<file path="src/rtl/ap_pkg.sv">
// rtl/ap_pkg.sv - shared FSM encoding and default geometry for the match resolver
package ap_pkg;

  localparam int AP_ROWS     = 16;
  localparam int AP_IDX_BITS = 4;

  typedef enum logic [1:0] {
    ST_IDLE = 2'd0,
    ST_SCAN = 2'd1,
    ST_FIN  = 2'd2
  } ap_state_t;

endpackage

</file>
<file path="src/rtl/lsb_prio_enc.sv">
// rtl/lsb_prio_enc.sv - combinational lowest-set-bit priority encoder
module lsb_prio_enc #(
  parameter int ROWS     = 16,
  parameter int IDX_BITS = 4
) (
  input  logic [ROWS-1:0]     vec,
  output logic [IDX_BITS-1:0] idx,
  output logic                any
);

  // Scan from the top down so the last hit written is the lowest set bit.
  always_comb begin
    idx = '0;
    for (int i = ROWS - 1; i >= 0; i--) begin
      if (vec[i]) idx = IDX_BITS'(i);
    end
    any = |vec;
  end

endmodule

</file>
<file path="src/rtl/match_resolver.sv">
// rtl/match_resolver.sv - captures CAM match lines and streams set row indices in ascending order
module match_resolver
  import ap_pkg::*;
#(
  parameter int ROWS     = AP_ROWS,
  parameter int IDX_BITS = AP_IDX_BITS
) (
  input  logic                clka,
  input  logic                rst,
  input  logic                start,
  input  logic [ROWS-1:0]     match_vec,
  output logic                busy,
  output logic                idx_valid,
  input  logic                idx_ready,
  output logic [IDX_BITS-1:0] idx,
  output logic                last,
  output logic [IDX_BITS:0]   match_count,
  output logic                done,
  output logic                none
);

  ap_state_t             state_q, state_d;
  logic [ROWS-1:0]       pending_q;
  logic [IDX_BITS:0]     count_q;
  logic [IDX_BITS:0]     pop;
  logic [IDX_BITS-1:0]   enc_idx;
  logic                  enc_any;
  logic                  one_left;

  lsb_prio_enc #(
    .ROWS     (ROWS),
    .IDX_BITS (IDX_BITS)
  ) u_enc (
    .vec (pending_q),
    .idx (enc_idx),
    .any (enc_any)
  );

  // Population count of the live match lines; only consumed on the capture edge.
  always_comb begin
    pop = '0;
    for (int i = 0; i < ROWS; i++) begin
      pop = pop + (IDX_BITS+1)'(match_vec[i]);
    end
  end

  assign one_left = enc_any && ((pending_q & (pending_q - ROWS'(1))) == '0);

  always_ff @(posedge clka) begin
    if (rst) state_q <= ST_IDLE;
    else     state_q <= state_d;
  end

  always_comb begin
    state_d = state_q;
    case (state_q)
      ST_IDLE: if (start) state_d = (pop != '0) ? ST_SCAN : ST_FIN;
      ST_SCAN: if (idx_ready && one_left) state_d = ST_FIN;
      ST_FIN:  state_d = ST_IDLE;
      default: state_d = ST_IDLE;
    endcase
  end

  always_ff @(posedge clka) begin
    if (rst) begin
      pending_q <= '0;
      count_q   <= '0;
    end else if (state_q == ST_IDLE && start) begin
      pending_q <= match_vec;
      count_q   <= pop;
    end else if (state_q == ST_SCAN && idx_ready) begin
      pending_q <= pending_q & ~(ROWS'(1) << enc_idx);
    end
  end

  always_comb begin
    busy        = (state_q != ST_IDLE);
    idx_valid   = (state_q == ST_SCAN) && enc_any;
    idx         = (state_q == ST_SCAN) ? enc_idx : '0;
    last        = (state_q == ST_SCAN) && one_left;
    match_count = count_q;
    done        = (state_q == ST_FIN);
    none        = (state_q == ST_FIN) && (count_q == '0);
  end

endmodule

</file>
<file path="config.mk">
export PLATFORM = asap7
export DESIGN_NAME = match_resolver
export DESIGN_NICKNAME = d
export VERILOG_FILES = /design/src/rtl/ap_pkg.sv /design/src/rtl/lsb_prio_enc.sv /design/src/rtl/match_resolver.sv
export SDC_FILE = /design/constraint.sdc
export NUM_CORES = 1
export LEC_CHECK = 0
export ABC_AREA = 1
export BUFFER_PORTS_ARGS = -buffer_cell BUFx4_ASAP7_75t_R
export CAP_MARGIN = 15
export CORE_MARGIN = 2
export CORE_UTILIZATION = 53
export CORNER = WC
export DETAILED_ROUTE_END_ITERATION = 6
export PLACE_DENSITY = 0.81
export SETUP_SLACK_MARGIN = 10.0
export SLEW_MARGIN = 25
export SYNTH_ARGS = -nofsm -noshare
export SYNTH_HDL_FRONTEND = slang
export SYNTH_HIERARCHICAL = 1
export SYNTH_MINIMUM_KEEP_SIZE = 0
export SYNTH_SLANG_ARGS = --single-unit
</file>
<file path="constraint.sdc">
# times in ps, capacitances in fF
create_clock -name clka -period 1020 [get_ports clka]
set_input_delay 102 -clock clka [delete_from_list [all_inputs] [get_ports clka]]
set_output_delay 102 -clock clka [all_outputs]
set_load 0.5 [all_outputs]
</file>
Yosys cells after proc, flatten, opt, wreduce, memory -nomap -nowiden
Cells that the tools add are included.
Widths: inputs -> output; s select.
{ "classes": {"n_mux": 23, "magnitude_cmp": 0, "n_bitwise": 3, "reduce_logical": 15, "mul": 0, "n_addsub": 16, "shifts": 1, "n_eq_ne": 4, "div": 0} }
{ "ops": {"columns": ["cell", "count"], "rows": [
  ["$mux 4", 17],
  ["$add 5x1->5", 11],
  ["$and 16x16->16", 2],
  ["$mux 16", 2],
  ["$logic_not 16->1", 1],
  ["$not 16->16", 1],
  ["$reduce_or 16->1", 1],
  ["$shl 1x4->16 const A", 1],
  ["$sub 16x1->16 const B", 1],
  ["$logic_and 1x1->1", 7],
  ["$mux 2", 3],
  ["$add 4x1->5", 1],
  ["$logic_not 5->1", 1],
  ["$reduce_bool 5->1", 1],
  ["$add 3x1->4", 1],
  ["$ne 2x2->1 const B", 2],
  ["$pmux 2 s2", 1],
  ["$reduce_bool 2->1", 2],
  ["$add 2x1->3", 1],
  ["$add 1x1->2", 1],
  ["$eq 2x1->1 const B", 1],
  ["$eq 2x2->1 const B", 1],
  ["$logic_not 2->1", 1],
  ["$reduce_and 2->1", 1]
]} }
{ "totals": {"input_bits": 20, "mem_bits_rw": 0, "latch_bits": 0, "mem_count": 0, "rom_bits": 0, "regBits": 23} }

Logic depth before layout (Yosys ltp)
{ "logic_depth": {"word_depth": 21, "mapped_depth": 17} }

Modules after synthesis
Netlist, hierarchy kept.
{ "modules_own_cells": {"columns": ["module", "n_inst", "cells_per_inst", "area_each_um2"], "rows": [
  ["match_resolver", 1, 241, 27.571],
  ["lsb_prio_enc", 1, 42, 3.762]
]} }

Least setup slack after synthesis
Ideal clock, no wire load.
{ "synth_timing": {"path_kind": "input -> register", "start": "input match_vec[7]", "end": "register state_q[1]", "arrival_time_ps": 831.7, "setup_time_ps": 28.1, "n_path_buf": 0, "setup_slack_ps": 160.2, "cell_stages": 16, "cell_sequence": "INVx1 FAx1 INVx1 FAx1 INVx1 FAx1 INVx1 FAx1 NAND2x1 FAx1 INVx1 AND3x1 AND3x1 AND3x1 OA21x2 AND2x2"} }
{ "synth_via": {"elab_chain_len": 13} }
{ "synth_rtl": {"columns": ["element", "line", "rtl"], "rows": [
  ["from (decl)", "match_resolver.sv:11", "input logic [ROWS-1:0] match_vec,"],
  ["$add 5x1->5 (9 in a row)", "match_resolver.sv:43", "pop = pop + (IDX_BITS+1)'(match_vec[i]);"],
  ["named net pop[1]", "match_resolver.sv:25", "logic [IDX_BITS:0] pop;"],
  ["$reduce_bool 5->1", "match_resolver.sv:57", "ST_IDLE: if (start) state_d = (pop != '0) ? ST_SCAN : ST_FIN;"],
  ["$mux 2 (2 in a row)", "match_resolver.sv:57", null],
  ["$pmux 2 s2", "match_resolver.sv:56", "case (state_q)"],
  ["to (signal assigned)", "match_resolver.sv:51", "else state_q <= state_d;"],
  ["to (decl)", "match_resolver.sv:22", "ap_state_t state_q, state_d;"]
]} }
The timed path passes the listed nets, and every way through them passes these cells. The select of a mux whose other input is x is not followed.
A chain may end at the register's enable or synchronous reset.

Worst setup path in the final report
Same ends and word-level chain as after synthesis.

==> impl_metrics.csv <==
group,metric,value,unit
timing,fin_crit,869,ps
synth,yosysTopAreaCell,"DFFHQNx1",
clocking,insertion_delay,73,ps
synth,yosys-top-cells-area,"DFFHQNx1, AOI21x1, AO21x1, INVx1, FAx1",
cells_and_area,final_cell_mix,"INVx1, BUFx4, AO21x1, AOI21x1",
clocking,cts.reportedPaths.clkPinSlew,62,ps
clocking,cts_setup_buffers,0,
detailed_routing,drc,0,
pwr,irDropWorstVdd,0.971,mV
die,io_pins,34,
pwr,comb_power_share,0.703,
die,core.rowCount,27,
global_route,grt_overflow,0,
worst_setup_path,start_kind,"input pin",
timing,max_freq,1.15,GHz
synth,synth_comb_area_leader,"simple AND/OR/NAND/NOR gates",
worst_setup_path,worst-path-max-fanout,2,
clocking,clock_sinks,23,
synth,syn_inst,283,
clocking,cts_root_buf,"BUFx2",
placement,port_buffers,33,
worst_hold_path,whs_path_depth,2,
synth,ys_types,29,
synth,synth_area,31.3,sq um
pwr,cellLeakagePower,385,nW
die,die_w,11.7,um
synth,synth_compound_area_frac,0.267,
synth,synthArstFlopShare,0,
cells_and_area,fin_nets,338,
detailed_routing,wl,568,um
detailed_routing,dr.pass1.iters,4,
synth,syn_nets,313,
detailed_routing,ant_nets,0,
pwr,p_int,0.0893,mW
timing,fin_setup_tns,0,ps
synth,ys_seq_area_frac,0.214,
clocking,clk_path_buf_depth,2,
synth,synth_top_area_share,0.214,
synth,synthSimpleGateAreaFrac,0.283,
synth,synth-seq-cells,23,
die,core,55.5,sq um
clocking,cts_tree,"built",
timing,layout_setup_ws,151,ps
detailed_routing,vias_per_cell,6.09,
placement,gp_congestion,0.553,
pwr,clock_power_share,0.056,
worst_setup_path,r2r_cells,16,
timing,finalSetupViolations,0,
global_route,grt_usage,0.0522,
synth,syn_avg_cell_area,0.111,sq um
detailed_routing,vias,2200,
synth,synth_fa_ha_area_frac,0.0693,
global_route,grt_max_degree,29,
cells_and_area,area_growth,13.3,%
clocking,hold_buffers,0,
clocking,cts_buffers,3,
placement,place_hpwl,498,um
timing,fin_skew,7.85,ps
worst_setup_path,r2r_slack,409,ps
pwr,sw_frac_of_total,0.461,
global_route,grt_pass1_wl,955,um
synth,yosysWarnings,33,
worst_setup_path,r2r_end,"state_q[0]",
placement,place_ws,66.4,ps
pwr,power.density,4690,nW/um^2
cells_and_area,n_antenna_cell,0,
flow_run,drv_cap,0,
cells_and_area,fin_cells,361,
worst_setup_path,arrival,924,ps
global_route,grt_pass1_vias,2118,
detailed_routing,drtIter0Drc,45,
cells_and_area,fillerInstances,329,
cells_and_area,final_common_cell,"INVx1",
outcome,outcome,"complete, no violations",
clocking,h-tree-depth,1,
detailed_routing,drt-wirelength-per-cell,1.57,um
pwr,power.switching,0.0766,mW
timing,tightest_slew,206,ps
timing,drv_slew,0,
die,dieArea,137,sq um
timing,hold_viol,0,
cells_and_area,drive_gt1_frac,0.290,
worst_hold_path,min_path_type,"in2reg",
synth,synth_ff_type,"DFFHQNx1",
worst_hold_path,holdPathEnd,"state_q[0]",
worst_hold_path,min_from,"rst",
clocking,postCtsResizedCells,0,
pwr,seqPwrFrac,0.240,
timing,max_slew_margin,0.356,
timing,finalCritPeriodShare,0.852,
worst_setup_path,criticalPathCategory,"in2reg",
synth,synthXorXnorAreaFrac,0.0307,
die,die_h,11.7,um
worst_setup_path,required,1074,ps
placement,dp_cells,357,
timing,rsz0062_at_grt,"false",
die,start_util,0.564,
worst_setup_path,r2r-start,"pending_q[9]",
worst_setup_path,crit_path_end_kind,"register",
cells_and_area,post-route-util,0.639,
==> final cells by class <==
class,instances,area [sq um],share of cell area
flip-flops and latches,23,6.71,0.189
repair buffers,34,3.44,0.0970
inverters,67,3.11,0.0875
multi-input cells,179,20.4,0.574
well taps,54,1.57,0.0444
clock buffers,4,0.292,0.00822
==> power by group through the flow <==
stage	combinational, mW	sequential [mW]	clock, mW
finish	0.117	0.0400	0.00940
global route	0.124	0.0406	0.00988
CTS	0.118	0.0399	0.00933
detailed placement	0.117	0.0410	0
global placement	0.117	0.0408	0
floorplan	0.104	0.0385	0
==> Yosys cell counts, drive strengths merged (2+ instances only) <==
cell / n
AND2: 6
AND3: 19
AND4: 4
AO21: 30
AOI21: 25
BUF: 14
DFFHQN: 23
FA: 10
INV: 67
NAND2: 25
NAND3: 5
NOR2: 12
NOR3: 4
OA21: 7
OA211: 9
OAI21: 9
OR3: 5
XNOR2: 2
XOR2: 4
==> per-stage QoR <==
stage | power (mW) | hold WS [ps] | instance area [sq um]
5_1_grt | 0.174 | 56.1 | 35.5
4_1_cts | 0.167 | 58.8 | 35.5
3_5_place_dp | 0.158 | 102 | 35.2
3_3_place_gp | 0.158 | 103 | 35.2
2_1_floorplan | 0.143 | 99.5 | 31.3
6_report | 0.166 | 59.2 | 35.5
==> kinds of logic after synthesis <==
logic type	count (synthesis)
xor+xnor	6
buf+inv	81
compound gates	80
simple gates	82
fa+ha+maj	11
flops	23
==> flip-flops by register name, summed over array words and instances (netlist names) <==
signal       count
state_q          2
pending_q       16
match_count      5
==> worst max path at each step <==
stage	startpoint	to	slack [ps]	cells after the start
detailed placement	match_vec[7]	state_q[1]	66	17
global route	match_vec[7]	state_q[1]	103	17
CTS	match_vec[7]	state_q[1]	147	17
finish	match_vec[7]	state_q[1]	151	17
global placement	match_vec[1]	state_q[1]	101	15
floorplan	match_vec[7]	state_q[1]	160	16
==> critical path, stage by stage <==
cell and delay, ps:
BUFx4 34, INVx1 26, FAx1 77, INVx1 29
FAx1 61, INVx1 33, FAx1 84, INVx1 26
FAx1 100, NAND2x1 57, FAx1 91, INVx1 23
AND3x1 39, AND3x1 43, AND3x1 38, OA21x2 31
AND2x2 28
==> routing by layer <==
layer  GRT usage  wire length, um  up-vias
M7             0                0        -
M6             0                0        0
M5        0.0180               18        0
M4        0.0114               39       20
M3         0.110              289       98
M2         0.112              221     1155
M1             -                -      927
Note: power is estimated with default switching activity, not from simulation.
